==> src/rtl/lab7_pkg.sv <==
// Shared types and glyph constants for the lab7 ALU display.
// Latency: n/a (constants and types only).
// Backpressure: n/a.
package lab7_pkg;

    typedef logic [7:0] seg_t;

    localparam int NUM_DIGITS = 4;

    // Active-low segment patterns, bit0 = a ... bit6 = g, bit7 = dp.
    localparam seg_t SEG_BLANK = 8'hFF;
    localparam seg_t SEG_MINUS = 8'hBF;

    localparam seg_t HEX_GLYPH [0:15] = '{
        8'hC0, 8'hF9, 8'hA4, 8'hB0, 8'h99, 8'h92, 8'h82, 8'hF8,
        8'h80, 8'h90, 8'h88, 8'h83, 8'hC6, 8'hA1, 8'h86, 8'h8E
    };

endpackage

==> src/rtl/lab7_alu_display_glyph.sv <==
// Nibble to seven-segment glyph decoder with a blank override.
// Latency: combinational.
// Backpressure: none.
module sseg_glyph
    import lab7_pkg::*;
(
    input  logic [3:0] nib,
    input  logic       blank,
    output seg_t       seg
);

    // Blank wins over the nibble; dp is left off here and applied by the caller.
    always_comb begin
        seg = blank ? SEG_BLANK : HEX_GLYPH[nib];
    end

endmodule

==> src/rtl/lab7_alu_display.sv <==
// 4-bit add/sub shown on a 4-digit multiplexed common-anode display (hex operands, decimal result).
// Latency: 2 clk from operand/mode sample to sseg/an (input register, output register).
// Backpressure: none; free-running scan. Optional LAB7_OVF_DP_EN lights digit1 dp on signed overflow.
module lab7_alu_display
    import lab7_pkg::*;
#(
    parameter int REFRESH_BITS = 17,
    parameter int DEMO_TICKS   = 50_000_000
) (
    input  logic       clk,
    input  logic       clr,
    input  logic       en,
    input  logic [3:0] A,
    input  logic [3:0] B,
    input  logic       Sub,
    input  logic       RC,
    input  logic       Demo,
    input  logic       JAO,
    output logic [7:0] sseg,
    output logic [3:0] an
);

    localparam int                TICK_W    = (DEMO_TICKS > 1) ? $clog2(DEMO_TICKS) : 1;
    localparam logic [TICK_W-1:0] TICK_LAST = TICK_W'(DEMO_TICKS - 1);

    // Registered copies of the switch inputs
    logic [3:0] a_q, b_q;
    logic       sub_q, rc_q, demo_q, jao_q;

    logic [REFRESH_BITS-1:0] refresh_cnt;
    logic [TICK_W-1:0]       tick_cnt;
    logic [7:0]              demo_val;

    logic [3:0] op_a, op_b, op_b_eff, sum, mag;
    logic [4:0] res5;
    logic       cout;
    logic [7:0] dec;
    logic [1:0] digit_idx;

    logic [3:0] dig_nib;
    logic       dig_blank, dig_minus, dig_dp;
    logic       ovf_dp;
    seg_t       glyph, seg_next;
    logic [3:0] an_next;

    // Binary to two decimal digits for 0..30; results are < 10 so 4-bit wrap arithmetic is exact.
    function automatic logic [7:0] to_dec(input logic [4:0] v);
        logic [3:0] tens, ones;
        if (v >= 5'd30) begin
            tens = 4'd3; ones = v[3:0] - 4'd14;
        end else if (v >= 5'd20) begin
            tens = 4'd2; ones = v[3:0] - 4'd4;
        end else if (v >= 5'd10) begin
            tens = 4'd1; ones = v[3:0] - 4'd10;
        end else begin
            tens = 4'd0; ones = v[3:0];
        end
        return {tens, ones};
    endfunction

    // Input register stage
    always_ff @(posedge clk) begin
        if (clr) begin
            a_q    <= '0;
            b_q    <= '0;
            sub_q  <= 1'b0;
            rc_q   <= 1'b0;
            demo_q <= 1'b0;
            jao_q  <= 1'b0;
        end else begin
            a_q    <= A;
            b_q    <= B;
            sub_q  <= Sub;
            rc_q   <= RC;
            demo_q <= Demo;
            jao_q  <= JAO;
        end
    end

    // Free-running refresh counter driving the digit scan
    always_ff @(posedge clk) begin
        if (clr) refresh_cnt <= '0;
        else     refresh_cnt <= refresh_cnt + 1'b1;
    end

    // Demo tick prescaler and operand-pair sweep; runs whether or not Demo is selected
    always_ff @(posedge clk) begin
        if (clr) begin
            tick_cnt <= '0;
            demo_val <= '0;
        end else if (en) begin
            if (tick_cnt == TICK_LAST) begin
                tick_cnt <= '0;
                demo_val <= demo_val + 8'd1;
            end else begin
                tick_cnt <= tick_cnt + 1'b1;
            end
        end
    end

    assign op_a     = demo_q ? demo_val[7:4] : a_q;
    assign op_b     = demo_q ? demo_val[3:0] : b_q;
    assign op_b_eff = sub_q ? ~op_b : op_b;
    assign res5     = {1'b0, op_a} + {1'b0, op_b_eff} + {4'd0, sub_q};
    assign sum      = res5[3:0];
    assign cout     = res5[4];
    assign mag      = sum[3] ? (~sum + 4'd1) : sum;
    assign dec      = to_dec(sub_q ? {1'b0, sum} : res5);

`ifdef LAB7_OVF_DP_EN
    assign ovf_dp = (op_a[3] == op_b_eff[3]) && (sum[3] != op_a[3]);
`else
    assign ovf_dp = 1'b0;
`endif

    assign digit_idx = refresh_cnt[REFRESH_BITS-1 -: 2];

    // Choose what the currently scanned digit shows
    always_comb begin
        dig_nib   = 4'd0;
        dig_blank = 1'b1;
        dig_minus = 1'b0;
        dig_dp    = 1'b0;
        case (digit_idx)
            2'd3: begin
                dig_nib   = op_a;
                dig_blank = jao_q;
            end
            2'd2: begin
                dig_nib   = op_b;
                dig_blank = jao_q;
            end
            2'd1: begin
                if (rc_q) begin
                    dig_nib   = dec[7:4];
                    dig_blank = 1'b0;
                end else begin
                    dig_minus = sum[3];
                    dig_dp    = ovf_dp;
                end
            end
            default: begin
                dig_blank = 1'b0;
                if (rc_q) begin
                    dig_nib = dec[3:0];
                    dig_dp  = sub_q & ~cout;
                end else begin
                    dig_nib = mag;
                end
            end
        endcase
    end

    sseg_glyph u_glyph (
        .nib   (dig_nib),
        .blank (dig_blank),
        .seg   (glyph)
    );

    // Apply the minus sign and decimal point on top of the decoded glyph
    always_comb begin
        seg_next    = dig_minus ? SEG_MINUS : glyph;
        seg_next[7] = ~dig_dp;
        an_next     = ~(4'b0001 << digit_idx);
    end

    // Output register: segments and anode enable move together
    always_ff @(posedge clk) begin
        if (clr) begin
            sseg <= SEG_BLANK;
            an   <= 4'b1111;
        end else begin
            sseg <= seg_next;
            an   <= an_next;
        end
    end

endmodule

==> config.mk <==
export PLATFORM = ihp-sg13g2
export DESIGN_NAME = lab7_alu_display
export DESIGN_NICKNAME = d
export VERILOG_FILES = /design/src/rtl/lab7_pkg.sv /design/src/rtl/lab7_alu_display_glyph.sv /design/src/rtl/lab7_alu_display.sv
export SDC_FILE = /design/constraint.sdc
export NUM_CORES = 1
export LEC_CHECK = 0
export BUFFER_PORTS_ARGS = -buffer_cell sg13g2_buf_2
export CAP_MARGIN = 20
export CORE_ASPECT_RATIO = 1.2
export CORE_UTILIZATION = 45
export DETAILED_ROUTE_END_ITERATION = 8
export PLACE_DENSITY = 0.68
export SETUP_SLACK_MARGIN = 0.1
export SYNTH_ARGS = -nofsm -noshare
export SYNTH_HDL_FRONTEND = slang
export SYNTH_SLANG_ARGS = --single-unit
==> constraint.sdc <==
create_clock -name clk -period 2.7 [get_ports clk]
set_clock_uncertainty 0.05 [all_clocks]
set_input_delay 0 -clock clk [delete_from_list [all_inputs] [get_ports clk]]
set_output_delay 0 -clock clk [all_outputs]
set_load 0.02 [all_outputs]
==> ihp-sg13g2_excerpts/config.mk <==
# Excerpt of ihp-sg13g2/config.mk
# A value set with ?= is a default, which the design's own settings replace.
export DONT_USE_CELLS += \
sg13g2_lgcp_1 \
sg13g2_sighold \
sg13g2_slgcp_1 \
sg13g2_dfrbp_2
export IO_PLACER_V ?= Metal2
export IO_PLACER_H ?= Metal3
export CORE_MARGIN ?= 17.5
export PLACE_DENSITY ?= 0.65
export MIN_ROUTING_LAYER    ?= Metal2
export MAX_ROUTING_LAYER    ?= Metal5
==> ihp-sg13g2_excerpts/tech.lef <==
# Excerpt of ihp-sg13g2/lef/sg13g2_tech.lef
LAYER Metal1
  TYPE ROUTING ;
  DIRECTION HORIZONTAL ;
  PITCH 0.42 ;
  WIDTH 0.16 ;
END Metal1
LAYER Metal2
  TYPE ROUTING ;
  DIRECTION VERTICAL ;
  PITCH 0.48 ;
  WIDTH 0.20 ;
END Metal2
LAYER Metal3
  TYPE ROUTING ;
  DIRECTION HORIZONTAL ;
  PITCH 0.42 ;
  WIDTH 0.20 ;
END Metal3
LAYER Metal4
  TYPE ROUTING ;
  DIRECTION VERTICAL ;
  PITCH 0.48 ;
  WIDTH 0.20 ;
END Metal4
LAYER Metal5
  TYPE ROUTING ;
  DIRECTION HORIZONTAL ;
  PITCH 0.42 ;
  WIDTH 0.20 ;
END Metal5
# Excerpt of ihp-sg13g2/lef/sg13g2_stdcell.lef
SITE CoreSite
  CLASS CORE ;
  SIZE 0.48 BY 3.78 ;
END CoreSite
==> ihp-sg13g2_excerpts/setRC.tcl <==
# Excerpt of ihp-sg13g2/setRC.tcl
# kohm/um and pF/um, for estimates until the routed wires are extracted.
set_layer_rc -layer Metal2 -resistance 2.53519E-03 -capacitance 1.69121E-04
set_layer_rc -layer Metal3 -resistance 1.54329E-03 -capacitance 1.82832E-04
set_layer_rc -layer Metal4 -resistance 6.31424E-04 -capacitance 1.66454E-04
set_layer_rc -layer Metal5 -resistance 6.84051E-04 -capacitance 8.57431E-05
set_wire_rc -signal -resistance 2.07259E-03 -capacitance 1.73072E-04
set_wire_rc -clock -resistance 2.48603E-03 -capacitance 1.44812E-04
==> ihp-sg13g2_excerpts/cells.lib <==
/* Parts of the Liberty data used for synthesis and timing (excerpt, values as in the source).
   Cells: for some kinds of gate, the type with the most instances after synthesis (run 1). It also
   covers part of the worst setup path after layout (run 1). Some of that path's arcs have their
   delay table, in full. Of an arc's conditions, only those that set its delay on the path are kept.
   The other tables are samples, cut to their first index points. Other cells, attributes and tables
   are omitted. */
/* ihp-sg13g2/lib/sg13g2_stdcell_typ_1p20V_25C.lib */
library (sg13g2_stdcell_typ_1p20V_25C) {
  delay_model : table_lookup;
  capacitive_load_unit (1,pf);
  leakage_power_unit : "1pW";
  time_unit : "1ns";
  voltage_unit : "1V";
  nom_temperature : 25;
  nom_voltage : 1.2;
  operating_conditions (sg13g2_stdcell_typ_1p20V_25C) {
    process : 1;
    temperature : 25;
    voltage : 1.2;
  }
  lu_table_template (TIMING_DELAY_7x7ds1) {
    variable_1 : input_net_transition;
    variable_2 : total_output_net_capacitance;
  }
  power_lut_template (passive_POWER_7x1ds1) {
    variable_1 : input_transition_time;
  }
  cell (sg13g2_a22oi_1) {
    area : 10.8486;
    pin (Y) {
      direction : "output";
      function : "!((A1*A2)+(B1*B2))";
      timing () {
        related_pin : "A1";
        timing_sense : negative_unate;
        timing_type : combinational;
        when : "(A2 * B1)";
        cell_fall (TIMING_DELAY_7x7ds1) {
          index_1 ("0.0186, 0.0966, 0.174, 0.3294, 0.6408, 1.263, 2.5074");
          index_2 ("0.001, 0.0234, 0.039, 0.0648, 0.108, 0.18, 0.3");
          values ( \
            "0.0444888, 0.13967, 0.203851, 0.309468, 0.486088, 0.779738, 1.26916", \
            "0.0760862, 0.181709, 0.246306, 0.351995, 0.528418, 0.822452, 1.31172", \
            "0.0964667, 0.219119, 0.286968, 0.394017, 0.570446, 0.864198, 1.35382", \
            "0.125164, 0.278817, 0.357611, 0.473245, 0.653671, 0.947439, 1.43627", \
            "0.165257, 0.368365, 0.467166, 0.605635, 0.80794, 1.11461, 1.60538", \
            "0.218782, 0.495993, 0.626001, 0.805434, 1.05386, 1.40935, 1.93562", \
            "0.289321, 0.667657, 0.847273, 1.08691, 1.41549, 1.86299, 2.49097" \
          );
        }
      }
    }
    pin (A1) {
      direction : "input";
      capacitance : 0.00310361;
    }
    pin (A2) {
      direction : "input";
      capacitance : 0.00309569;
    }
    pin (B1) {
      direction : "input";
      capacitance : 0.00303787;
    }
    pin (B2) {
      direction : "input";
      capacitance : 0.00301539;
    }
  }
  cell (sg13g2_buf_2) {
    area : 9.072;
    pin (X) {
      direction : "output";
      function : "A";
      timing () {
        related_pin : "A";
        timing_sense : positive_unate;
        timing_type : combinational;
        cell_rise (TIMING_DELAY_7x7ds1) {
          index_1 ("0.0186, 0.0966, 0.174, 0.3294, 0.6408, 1.263, 2.5074");
          index_2 ("0.001, 0.0468, 0.078, 0.1296, 0.216, 0.36, 0.6");
          values ( \
            "0.0560683, 0.126202, 0.169967, 0.241918, 0.362315, 0.562233, 0.895548", \
            "0.0935084, 0.164723, 0.20844, 0.280341, 0.400506, 0.601202, 0.934418", \
            "0.117733, 0.190429, 0.234213, 0.306203, 0.42641, 0.626761, 0.960431", \
            "0.152792, 0.229717, 0.272788, 0.344359, 0.46425, 0.664215, 0.997503", \
            "0.200937, 0.287749, 0.330368, 0.401223, 0.520785, 0.719891, 1.05289", \
            "0.26609, 0.368462, 0.411913, 0.48229, 0.601108, 0.800279, 1.13212", \
            "0.354724, 0.48041, 0.528316, 0.600564, 0.719995, 0.917843, 1.24889" \
          );
        }
      }
    }
    pin (A) {
      direction : "input";
      capacitance : 0.00261926;
    }
  }
  cell (sg13g2_dfrbpq_1) {
    area : 48.9888;
    cell_leakage_power : 510.516;
    pin (Q) {
      direction : "output";
      function : "IQ";
    }
    pin (CLK) {
      direction : "input";
      capacitance : 0.00276968;
      internal_power () {
        rise_power (passive_POWER_7x1ds1) {
          index_1 ("0.0186, 0.0966");
          values ( \
            "0.0110468, 0.0106605" \
          );
        }
      }
    }
    pin (D) {
      direction : "input";
      capacitance : 0.00141962;
    }
    pin (RESET_B) {
      direction : "input";
      capacitance : 0.00508666;
    }
    ff (IQ,IQN) {
      clear : "RESET_B'";
      clocked_on : "CLK";
      next_state : "D";
    }
  }
  cell (sg13g2_nor2_1) {
    area : 7.2576;
    cell_leakage_power : 82.9235;
    pin (Y) {
      direction : "output";
      function : "!(A+B)";
    }
    pin (A) {
      direction : "input";
      capacitance : 0.00304068;
    }
    pin (B) {
      direction : "input";
      capacitance : 0.00291906;
    }
  }
  cell (sg13g2_or2_1) {
    area : 9.072;
    pin (X) {
      direction : "output";
      function : "(A+B)";
      timing () {
        related_pin : "A";
        timing_sense : positive_unate;
        timing_type : combinational;
        cell_rise (TIMING_DELAY_7x7ds1) {
          index_1 ("0.0186, 0.0966, 0.174, 0.3294, 0.6408, 1.263, 2.5074");
          index_2 ("0.001, 0.0234, 0.039, 0.0648, 0.108, 0.18, 0.3");
          values ( \
            "0.0563667, 0.122341, 0.165774, 0.237463, 0.357008, 0.555979, 0.887581", \
            "0.0935304, 0.160028, 0.203514, 0.275138, 0.394738, 0.594669, 0.925671", \
            "0.117497, 0.184864, 0.228309, 0.299867, 0.419418, 0.618627, 0.95038", \
            "0.152188, 0.221451, 0.264793, 0.336617, 0.45612, 0.655116, 0.987167", \
            "0.198737, 0.275622, 0.318411, 0.389313, 0.508599, 0.707384, 1.03908", \
            "0.261431, 0.350174, 0.393657, 0.464476, 0.583084, 0.781821, 1.1128", \
            "0.339497, 0.449747, 0.495955, 0.566761, 0.686559, 0.884863, 1.21571" \
          );
        }
      }
    }
    pin (A) {
      direction : "input";
      capacitance : 0.00246875;
    }
    pin (B) {
      direction : "input";
      capacitance : 0.00229712;
    }
  }
  cell (sg13g2_xnor2_1) {
    area : 14.5152;
    cell_leakage_power : 194.767;
    pin (Y) {
      direction : "output";
      function : "!(A^B)";
    }
    pin (A) {
      direction : "input";
      capacitance : 0.00562179;
    }
    pin (B) {
      direction : "input";
      capacitance : 0.00508831;
    }
  }
}
; The excerpt's cells in the synthesized netlist (run 1)
[synth_cell_usage]
columns = cell_type, count, area_um2
row1 = dfrbpq_1, 75, 3674.2
row2 = nor2_1, 75, 544.3
row3 = xnor2_1, 43, 624.2
row4 = a22oi_1, 10, 108.5
row5 = buf_2, 10, 90.7
row6 = or2_1, 8, 72.6
row7 = types not in the excerpt (26), 298, 3097.2
row8 = total, 519, 8211.6

; Worst setup path after layout (run 1), arc by arc
; Loads are pin plus wire capacitance. Wire resistance can move a delay away from a plain table lookup.
[layout_path_start]
path_type = register to register
launch_clk_at_ns = 0.2958
[layout_path_arcs]
columns = cell_type, pins, edges, input_wire_delay_ns, input_transition_ns, fanout, output_load_pF, cell_delay_ns, out_arrival_ns
row1 = dfrbpq_1, CLK -> Q, rise -> rise, 0.0000, 0.0269, 3, 0.0139, 0.1978, 0.4936
row2 = buf_1, A -> X, rise -> rise, 0.0001, 0.0649, 8, 0.0306, 0.1554, 0.6491
row3 = buf_2, A -> X, rise -> rise, 0.0002, 0.1304, 5, 0.0299, 0.1493, 0.7986
row4 = or2_1, A -> X, rise -> rise, 0.0004, 0.0725, 2, 0.0078, 0.1022, 0.9012
row5 = nand3_1, B -> Y, rise -> fall, 0.0000, 0.0430, 1, 0.0048, 0.0847, 0.9860
row6 = a221oi_1, A2 -> Y, fall -> rise, 0.0000, 0.0661, 1, 0.0080, 0.1995, 1.1855
row7 = a221oi_1, B1 -> Y, rise -> fall, 0.0001, 0.1643, 1, 0.0045, 0.1134, 1.2991
row8 = buf_2, A -> X, fall -> fall, 0.0000, 0.0891, 6, 0.0278, 0.1303, 1.4294
row9 = buf_1, A -> X, fall -> fall, 0.0002, 0.0557, 1, 0.0041, 0.0759, 1.5055
row10 = buf_1, A -> X, fall -> fall, 0.0000, 0.0237, 3, 0.0121, 0.0822, 1.5878
row11 = or3_1, B -> X, fall -> fall, 0.0001, 0.0460, 1, 0.0047, 0.1503, 1.7382
row12 = a21o_1, B1 -> X, fall -> fall, 0.0000, 0.0392, 1, 0.0054, 0.1114, 1.8496
row13 = o21ai_1, A2 -> Y, fall -> rise, 0.0001, 0.0361, 1, 0.0055, 0.0972, 1.9470
row14 = o21ai_1, A1 -> Y, rise -> fall, 0.0000, 0.0901, 5, 0.0181, 0.1493, 2.0963
row15 = nand2_1, A -> Y, fall -> rise, 0.0002, 0.1580, 4, 0.0215, 0.1476, 2.2440
row16 = a22oi_1, A1 -> Y, rise -> fall, 0.0001, 0.1255, 1, 0.0068, 0.1129, 2.3571
row17 = a221oi_1, A1 -> Y, fall -> rise, 0.0001, 0.0798, 1, 0.0055, 0.1695, 2.5266
[layout_capture]
arrival_time_ns = 2.5267
required_time_ns = 2.7916
setup_slack_ns = 0.2649

==> impl_metrics.json, run 1 <==
{
  "hold_viol_final": 0,
  "antenna_left": 0,
  "cp.required_ps": 2790,
  "cts.sinks": 75,
  "viasPerCell": 5.64,
  "die_h_um": 183,
  "grtUsageTotal_pct": 6.39,
  "die_w_um": 158,
  "synth_comb_area_leader": "simple AND/OR/NAND/NOR gates",
  "finalPower_w": 0.00312,
  "dieArea_sq_mm": 0.0290,
  "power.leakage_nw": 532,
  "clkTransAtPathRegs_ps": 30,
  "grt_max_degree": 17,
  "pin_count": 27,
  "crit_chain": "buf_1 -> buf_2 -> or2_1 -> nand3_1 -> a221oi_1 -> a221oi_1 -> buf_2 -> buf_1 -> buf_1 -> or3_1 -> a21o_1 -> o21ai_1 -> o21ai_1 -> nand2_1 -> a22oi_1 -> a221oi_1",
  "crit_slowest_cell": "dfrbpq_1",
  "fanout_violations": 1,
  "final_nets": 670,
  "drive_gt1_share_pct": 8.81,
  "syn_area_sq_mm": 0.00821,
  "port_buffers": 26,
  "wl_per_cell_um": 20.2,
  "ir_drop_mv": 8.89,
  "fin_worst_hold_slack_ps": 175,
  "antenna_found_initial": 0,
  "p_per_area_mw_per_mm2": 313,
  "finalInstanceArea_sq_mm": 0.00996,
  "core_area_sq_mm": 0.0177,
  "syn_inst": 519,
  "setup_viol": 0,
  "min_path_type": "primary input to flip-flop",
  "synth_xor_xnor_area_share_pct": 12.4,
  "ys_seq_elements": 75,
  "grt_pass1_vias": 3682,
  "worst_pin_slew_ps": 355,
  "critPathLaunchType": "flip-flop",
  "maxSlewViolCount": 0,
  "muxShareOfSynthArea_pct": 3.16,
  "endpoint_kind": "flip-flop",
  "rows": 38,
  "finalCriticalPeriod_ps": 2440,
  "status": "finished, violations left",
  "synth_compound_area_share_pct": 9.01,
  "slowest_delay_ps": 200,
  "critPathTopFamily": "compound AO/OA/AOI/OAI gates",
  "synthDistinctLibCells": 32,
  "synth-simple-area-share_pct": 24.4,
  "dp_hpwl_um": 9820,
  "drc_errors": 0,
  "crit_type": "flip-flop to flip-flop",
  "timing.critical_path.arrival_ps": 2530,
  "clk_latency_ps": 300,
  "yosysSeqAreaShare_pct": 44.7,
  "setup_tns_ps": 0,
  "numCtsBuffers": 17,
  "violations": "fanout limit",
  "period_share_pct": 90.2,
  "drv_cap": 0,
  "fmax_mhz": 411,
  "vias": 3714,
  "clockBufferDepth": 2,
  "cts_tree": "built",
  "htree_num_levels": 4,
  "syn_avg_cell_area_sq_um": 15.8,
  "ys.warnings.count": 1,
  "critPathMaxFanout": 8,
  "start_util_pct": 46.5,
  "path_buf_inv": 5,
  "max_slew_margin_pct": 85.9,
  "area_growth_pct": 21.3,
  "gr-total-overflow": 0,
  "nWellTaps": 0,
  "ys.flop_type": "dfrbpq_1",
  "grt_pass1_wl_um": 21500,
  "clk_root_buffer_cell": "buf_8",
  "totalWireLength_um": 13300,
  "place_area_sq_mm": 0.00881,
  "antenna_cells": 0,
  "drtPass1Iterations": 4,
  "rsz0062_at_grt": "false",
  "drt_iter0_drc": 231,
  "place.gp.congestion": 0.473
}
## cell usage after synthesis, types with 9 or more instances
| library cell | n | area [sq um] |
|---|---|---|
| nand4_1 | 14 | 152 |
| buf_1 | 24 | 174 |
| a22oi_1 | 10 | 108 |
| o21ai_1 | 26 | 236 |
| nand2b_1 | 11 | 99.8 |
| xnor2_1 | 43 | 624 |
| and3_1 | 9 | 114 |
| buf_2 | 10 | 90.7 |
| xor2_1 | 27 | 392 |
| nand2_1 | 28 | 203 |
| dfrbpq_1 | 75 | 3670 |
| a221oi_1 | 9 | 131 |
| and2_1 | 16 | 145 |
| a21oi_1 | 18 | 163 |
| nor2b_1 | 24 | 218 |
| inv_1 | 20 | 109 |
| nand3_1 | 22 | 200 |
| nor2_1 | 75 | 544 |
## registers in the layout (all words and copies together), names as in the netlist
signal,flops
b_q,4
jao_q,1
sseg,8
tick_cnt,26
sub_q,1
an,4
demo_val,8
rc_q,1
a_q,4
refresh_cnt,17
demo_q,1
## path summary, 6_finish.rpt
path / start / to / slack [ps] / cells after the start
worst min-delay path: A[0] / a_q[0] / 180 / 3
worst max-delay path: demo_val[1] / sseg[6] / 260 / 16
worst max register to register: demo_val[1] / sseg[6] / 260 / 16
worst min register to register: refresh_cnt[0] / refresh_cnt[0] / 260 / 1
## repair_timing
| item | 4_1_cts | 5_1_grt |
|---|---|---|
| hold buffers | 16 | 0 |
| endpoints found under the hold margin | 21 | 0 |
| resized for setup | 0 | 6 |
| setup endpoints to repair | 0 | 7 |
| setup buffers | 0 | 13 |
## routing by layer
layer	routed length (um)	GRT usage, %	vias up
Metal5	0	0	-
Metal4	499	0	0
Metal3	5380	9.81	102
Metal2	7410	16.3	1617
Metal1	-	-	1995
## cell type report
class	instances	area, sq um
clock buffer	17	749
tie	75	544
multi-input combinational	381	4030
timing repair buffer	84	820
inverter	21	118
sequential	75	3670
clock inverter	5	27.2
fill	976	7690
## cells by family (layout without fill, tap and decap cells)
family	count (synthesis)	count (layout)
other cells	1	75
simple gates	229	229
xor+xnor	70	70
mux	11	11
compound gates	71	71
buf+inv	62	127
flops	75	75
## power breakdown
part / total (W) / switching [W] / internal, W
logic: 0.000301 / 0.000171 / 0.000130
clock network: 0.00127 / 0.000377 / 0.000891
registers: 0.00155 / 0.0000140 / 0.00154
total: 0.00312 / 0.000562 / 0.00256
## layout by cell type (no fill, tap or decap), types with 2 or more instances in the layout
master / count
a21o_1: 7
a21oi_1: 18
a221oi_1: 9
a22oi_1: 10
and2_1: 16
and3_1: 9
buf_1: 32
buf_16: 16
buf_2: 36
dfrbpq_1: 75
dlygate4sd3_1: 16
inv_1: 24
inv_2: 2
mux2_1: 8
mux4_1: 3
nand2_1: 27
nand2b_1: 11
nand3_1: 22
nand3b_1: 5
nand4_1: 14
nor2_1: 74
nor2b_1: 24
nor3_1: 6
nor4_1: 4
o21ai_1: 26
or2_1: 8
or3_1: 4
or4_1: 2
tiehi: 75
xnor2_1: 43
xor2_1: 27
## metrics by stage
step	setup WS [ps]	cells	utilization [%]
2_1_floorplan	684	593	-
3_3_place_gp	205	607	49.9
3_5_place_dp	131	607	49.9
4_1_cts	127	645	55.8
5_1_grt	44.5	658	56.4
6_report	265	658	56.4
## worst reg2reg max path: cells and delay by family, from the launching register on
family / cells / stage delay, ps
AO/OA/AOI/OAI: 7 / 950
flip-flops: 1 / 200
buffers and inverters: 5 / 600
AND/OR/NAND/NOR: 4 / 480
No activity file was read; power rests on OpenSTA's default activity.
==> run 2: changes to the inputs <==
Settings changed: PLACE_DENSITY 0.68 to 0.73, SYNTH_HIERARCHICAL from default to 1.
==> impl_metrics.json, run 2 <==
{
  "status": "finished, violations left",
  "violations": "fanout limit",
  "syn_area_sq_mm": 0.00835,
  "drtPass1Iterations": 5,
  "dp_hpwl_um": 10400,
  "ir_drop_mv": 6.21,
  "post-route-util_pct": 55.4,
  "nWellTaps": 0,
  "drt_iter0_drc": 254,
  "min_path_type": "primary input to flip-flop",
  "period_share_pct": 91.7,
  "fin_worst_hold_slack_ps": 182,
  "clkTransAtPathRegs_ps": 30,
  "fmax_mhz": 404,
  "setup_viol": 0,
  "internal-power_w": 0.00260,
  "syn_inst": 515,
  "die_w_um": 159,
  "antenna_left": 0,
  "r2r-start": "sub_q",
  "clk_latency_ps": 290,
  "worst-r2r-setup-slack_ps": 220,
  "use_metal3_pct": 8.58,
  "clkPwrFrac_pct": 39.5,
  "power.leakage_nw": 565,
  "die_h_um": 184,
  "htree_num_levels": 4,
  "place.gp.congestion": 0.490,
  "endpoint_kind": "flip-flop",
  "grt_pass1_vias": 3713,
  "cp.required_ps": 2820,
  "p_seq_share_pct": 48.8,
  "numCtsBuffers": 17,
  "core_area_sq_mm": 0.0183,
  "p_comb_share_pct": 11.8,
  "largest_reg_flops": 26,
  "final_cells": 665,
  "r2r_cells": 16,
  "hold_viol_final": 0,
  "clockBufferDepth": 2,
  "syn_avg_cell_area_sq_um": 16.2,
  "p_per_area_mw_per_mm2": 315,
  "critPathMaxFanout": 8,
  "setup_tns_ps": 0,
  "rsz0062_at_grt": "false",
  "place_area_sq_mm": 0.00895,
  "fanout_violations": 1,
  "start_util_pct": 45.8,
  "layout_common_cells": "nor2_1, tiehi, dfrbpq_1",
  "drc_errors": 0,
  "mostFrequentLayoutCell": "nor2_1",
  "fillCellCount": 995,
  "regMostFlops": "tick_cnt",
  "worst_pin_slew_ps": 353,
  "grt-busiest-layer": "Metal2",
  "drv_cap": 0,
  "gr-total-overflow": 0,
  "vias": 3853,
  "clk_root_buffer_cell": "buf_8",
  "post-place-cells": 614,
  "grtUsageTotal_pct": 6.53,
  "finalInstanceArea_sq_mm": 0.0101,
  "port_buffers": 26,
  "use_metal2_pct": 18.6,
  "maxSlewViolCount": 0,
  "hold-path-endpoint": "tick_cnt[24]",
  "grt_pass1_wl_um": 22400,
  "max_slew_margin_pct": 85.9,
  "swShare_pct": 18.5,
  "crit_type": "flip-flop to flip-flop",
  "wl_per_cell_um": 20.8,
  "rows": 39,
  "cts_tree": "built",
  "totalWireLength_um": 13800,
  "p_switching_w": 0.000588,
  "antenna_found_initial": 0,
  "finalCriticalPeriod_ps": 2480,
  "critPathLaunchType": "flip-flop",
  "cts.sinks": 75,
  "pin_count": 27,
  "reg.largest.list": "tick_cnt: 26 flops, refresh_cnt: 17 flops",
  "area_growth_pct": 21.2,
  "worstReg2RegEnd": "sseg[3]",
  "grt_max_degree": 17,
  "antenna_cells": 0,
  "holdPathStages": 3,
  "final_nets": 677,
  "ys.warnings.count": 4,
  "hold_start": "clr",
  "drive_gt1_share_pct": 10.5,
  "viasPerCell": 5.79,
  "grtUsagemetal4_pct": 0.361,
  "timing.critical_path.arrival_ps": 2600,
  "dieArea_sq_mm": 0.0294
}
## run 2: layout make-up
class                           count  area [sq um]  area share [%]
Clock buffer                       17           749            7.40
Clock inverter                      5          27.2           0.269
Inverter                           16          87.1           0.861
Multi-Input combinational cell    391          4210            41.6
Sequential cell                    75          3680            36.3
Tie cell                           75           544            5.38
Timing Repair Buffer               86           829            8.19
## run 2: repair_timing
action                     4_1_cts  5_1_grt
setup buffers                    3       11
setup endpoints to repair        1        7
hold buffers                    15        0
gates resized for setup          1        9
hold endpoints to repair        28        0
pin swaps                        2        9
## run 2: worst max path at each step
stage,start,end,slack [ps],cells after the start
2_1_floorplan,demo_val[3],sseg[6],570,16
3_3_place_gp,sub_q,sseg[2],210,15
3_5_place_dp,sub_q,sseg[2],90,15
4_1_cts,sub_q,sseg[2],130,15
5_1_grt,sub_q,sseg[2],90,16
6_report,sub_q,sseg[3],220,16
## run 2: critical path, cell delays in order, from the launching register on
cell	delay [ps]
dfrbpq_2	240
buf_2	140
xor2_1	150
a22oi_1	130
nor2b_1	120
o21ai_1	180
xor2_1	180
buf_2	130
buf_1	110
nand4_1	150
a21oi_1	110
or3_1	130
buf_1	150
nand2b_1	110
mux2_1	130
a21oi_1	70
nand2b_1	70
## run 2: per-layer routing
metal | vias to the layer above | wire, um
Metal1 | 2022 | -
Metal2 | 1661 | 7840
Metal3 | 163 | 4960
Metal4 | 7 | 990
Metal5 | - | 38
## run 2: per-stage QoR
stage / worst slack [ps] / total power, W
CTS: 129 / 0.00319
finish: 223 / 0.00318
detailed placement: 85.1 / 0.00189
floorplan: 568 / 0.00184
global route: 85.3 / 0.00329
global placement: 206 / 0.00188
## run 2: power groups by stage
stage	combinational, W	sequential (W)	clock, W
final	0.000375	0.00155	0.00126
after global routing	0.000407	0.00155	0.00133
after CTS	0.000348	0.00155	0.00129
after detailed placement	0.000330	0.00156	0
after global placement	0.000318	0.00156	0
after floorplan	0.000263	0.00157	0
==> run 3: changes to the inputs <==
Settings changed: CTS_BUF_LIST from default to sg13g2_buf_4, CTS_CLUSTER_SIZE from default to 8.
Clock period 2.7 ns to 3 ns, I/O delays scaled along.
==> impl_metrics.json, run 3 (synthesis gave the netlist of run 2 again) <==
{
  "status": "finished, violations left",
  "violations": "fanout limit",
  "slowest_delay_ps": 240,
  "r2r-start": "demo_q",
  "crit_top_cell": "buf_1",
  "cts_tree": "built",
  "clk_root_buffer_cell": "buf_4",
  "largest_reg_flops": 26,
  "core_area_sq_mm": 0.0183,
  "final_nets": 667,
  "clkPwrFrac_pct": 20.3,
  "holdPathStages": 3,
  "nWellTaps": 0,
  "multiInputGateArea_sq_mm": 0.00418,
  "dp_hpwl_um": 9970,
  "mostFrequentLayoutCell": "nor2_1",
  "drt_iter0_drc": 234,
  "pin_count": 27,
  "regMostFlops": "tick_cnt",
  "setup_viol": 0,
  "p_per_area_mw_per_mm2": 225,
  "setup_tns_ps": 0,
  "clockBufferDepth": 2,
  "fillCellCount": 1042,
  "finalInstanceArea_sq_mm": 0.00952,
  "antenna_found_initial": 0,
  "worst-r2r-setup-slack_ps": 370,
  "drc_errors": 0,
  "rsz0062_at_grt": "false",
  "critPathMaxFanout": 8,
  "numCtsBuffers": 17,
  "r2r_cells": 15,
  "viasPerCell": 5.71,
  "drv_cap": 0,
  "pre_cts_ws_ps": 318,
  "maxSlewViolCount": 0,
  "finalCriticalPeriod_ps": 2630,
  "clkTransAtPathRegs_ps": 50,
  "hold_start": "A[3]",
  "crit_chain": "buf_1 -> inv_1 -> mux2_1 -> nand2b_1 -> nand4_1 -> a21oi_2 -> buf_1 -> nor3_1 -> nor4_1 -> o21ai_1 -> buf_1 -> nor3_1 -> nor4_1 -> a21oi_1 -> nand2b_1",
  "layout_common_cells": "nor2_1, dfrbpq_1, tiehi",
  "p_switching_w": 0.000409,
  "power.leakage_nw": 586,
  "grt_pass1_wl_um": 21100,
  "hold-path-endpoint": "a_q[3]",
  "max_slew_margin_pct": 85.0,
  "internal-power_w": 0.00173,
  "p_comb_share_pct": 14.7,
  "fanout_violations": 1,
  "worst_pin_slew_ps": 375,
  "totalWireLength_um": 12700,
  "gr-total-overflow": 0,
  "wl_per_cell_um": 19.4,
  "antenna_cells": 0,
  "drtPass1Iterations": 4,
  "die_h_um": 184,
  "min_path_type": "primary input to flip-flop",
  "period_share_pct": 87.6,
  "worstReg2RegEnd": "sseg[3]",
  "port_buffers": 26,
  "grt_pass1_vias": 3648,
  "fmax_mhz": 381,
  "antenna_left": 0,
  "cts.sinks": 75,
  "p_seq_share_pct": 65.0,
  "hold_viol_final": 0,
  "fin_ws_ps": 373,
  "seqCellArea_sq_mm": 0.00367,
  "ir_drop_mv": 3.02,
  "grtUsageTotal_pct": 6.10,
  "clk_latency_ps": 280,
  "timing.critical_path.arrival_ps": 2750,
  "crit_slowest_cell": "mux2_1",
  "grt_max_degree": 17,
  "die_w_um": 159,
  "place_area_sq_mm": 0.00893,
  "rows": 39,
  "cp.required_ps": 3120,
  "critPathLaunchType": "flip-flop",
  "vias": 3737,
  "area_growth_pct": 14.0,
  "endpoint_kind": "flip-flop",
  "dieArea_sq_mm": 0.0294,
  "place.gp.congestion": 0.488,
  "drive_gt1_share_pct": 8.70,
  "crit_type": "flip-flop to flip-flop",
  "htree_num_levels": 4,
  "swShare_pct": 19.1,
  "start_util_pct": 45.8,
  "reg.largest.list": "tick_cnt: 26 flops, refresh_cnt: 17 flops"
}
## run 3: cell types whose count changed in the layout (fill, tap and decap cells not counted), sizes merged
cell         previous run  this run
dlygate4sd3            15        18
buf                    88        75
## run 3: cell type report
class                   count  area share (%)
repair buffers             76            8.02
flip-flops and latches     75            38.6
clock buffers              17            2.59
multi-input cells         391            43.9
inverters                  16           0.914
clock inverters             5           0.286
tie cells                  75            5.72
## run 3: worst max path at each step
stage | to | startpoint | cells past startpoint | slack [ps]
after floorplan | sseg[6] | demo_val[3] | 16 | 870
after global placement | sseg[5] | sub_q | 15 | 420
after detailed placement | sseg[5] | sub_q | 15 | 320
after CTS | sseg[5] | sub_q | 15 | 300
after global routing | sseg[5] | sub_q | 16 | 140
final | sseg[3] | demo_q | 15 | 370
## run 3: per-stage QoR
stage	utilization (%)	hold WS, ps	total power, W	cells
after floorplan	-	40.1	0.00165	589
after global placement	48.9	103	0.00169	611
after detailed placement	48.9	107	0.00170	611
after CTS	52.0	176	0.00215	651
after global routing	52.2	166	0.00223	655
final	52.2	189	0.00214	655
## run 3: critical path: cells and delay by family (launching register included)
family	cells	cell delay, ps
flops	1	220
simple gates	7	920
mux	1	240
compound gates	3	440
buf+inv	4	640
## run 3: power groups by stage
stage                     clock (W)  sequential (W)  combinational [W]
final                      0.000434         0.00139           0.000314
after global routing       0.000488         0.00139           0.000347
after CTS                  0.000454         0.00139           0.000308
after detailed placement          0         0.00141           0.000292
after global placement            0         0.00141           0.000284
after floorplan                   0         0.00142           0.000237
## run 3: repair_timing
action                     in CTS  in global routing
hold buffers                   18                  0
resized for setup               0                  0
hold endpoints to repair       27                  0
setup buffers                   0                  4
setup endpoints to repair       0                  6
## run 3: metal layers
metal   vias to the layer above  global-route usage (%)  wire length [um]
Metal1                     2007                       -                 -
Metal2                     1615                    17.2              7280
Metal3                      113                    8.28              4740
Metal4                        2                   0.157               663
Metal5                        -                       0                14
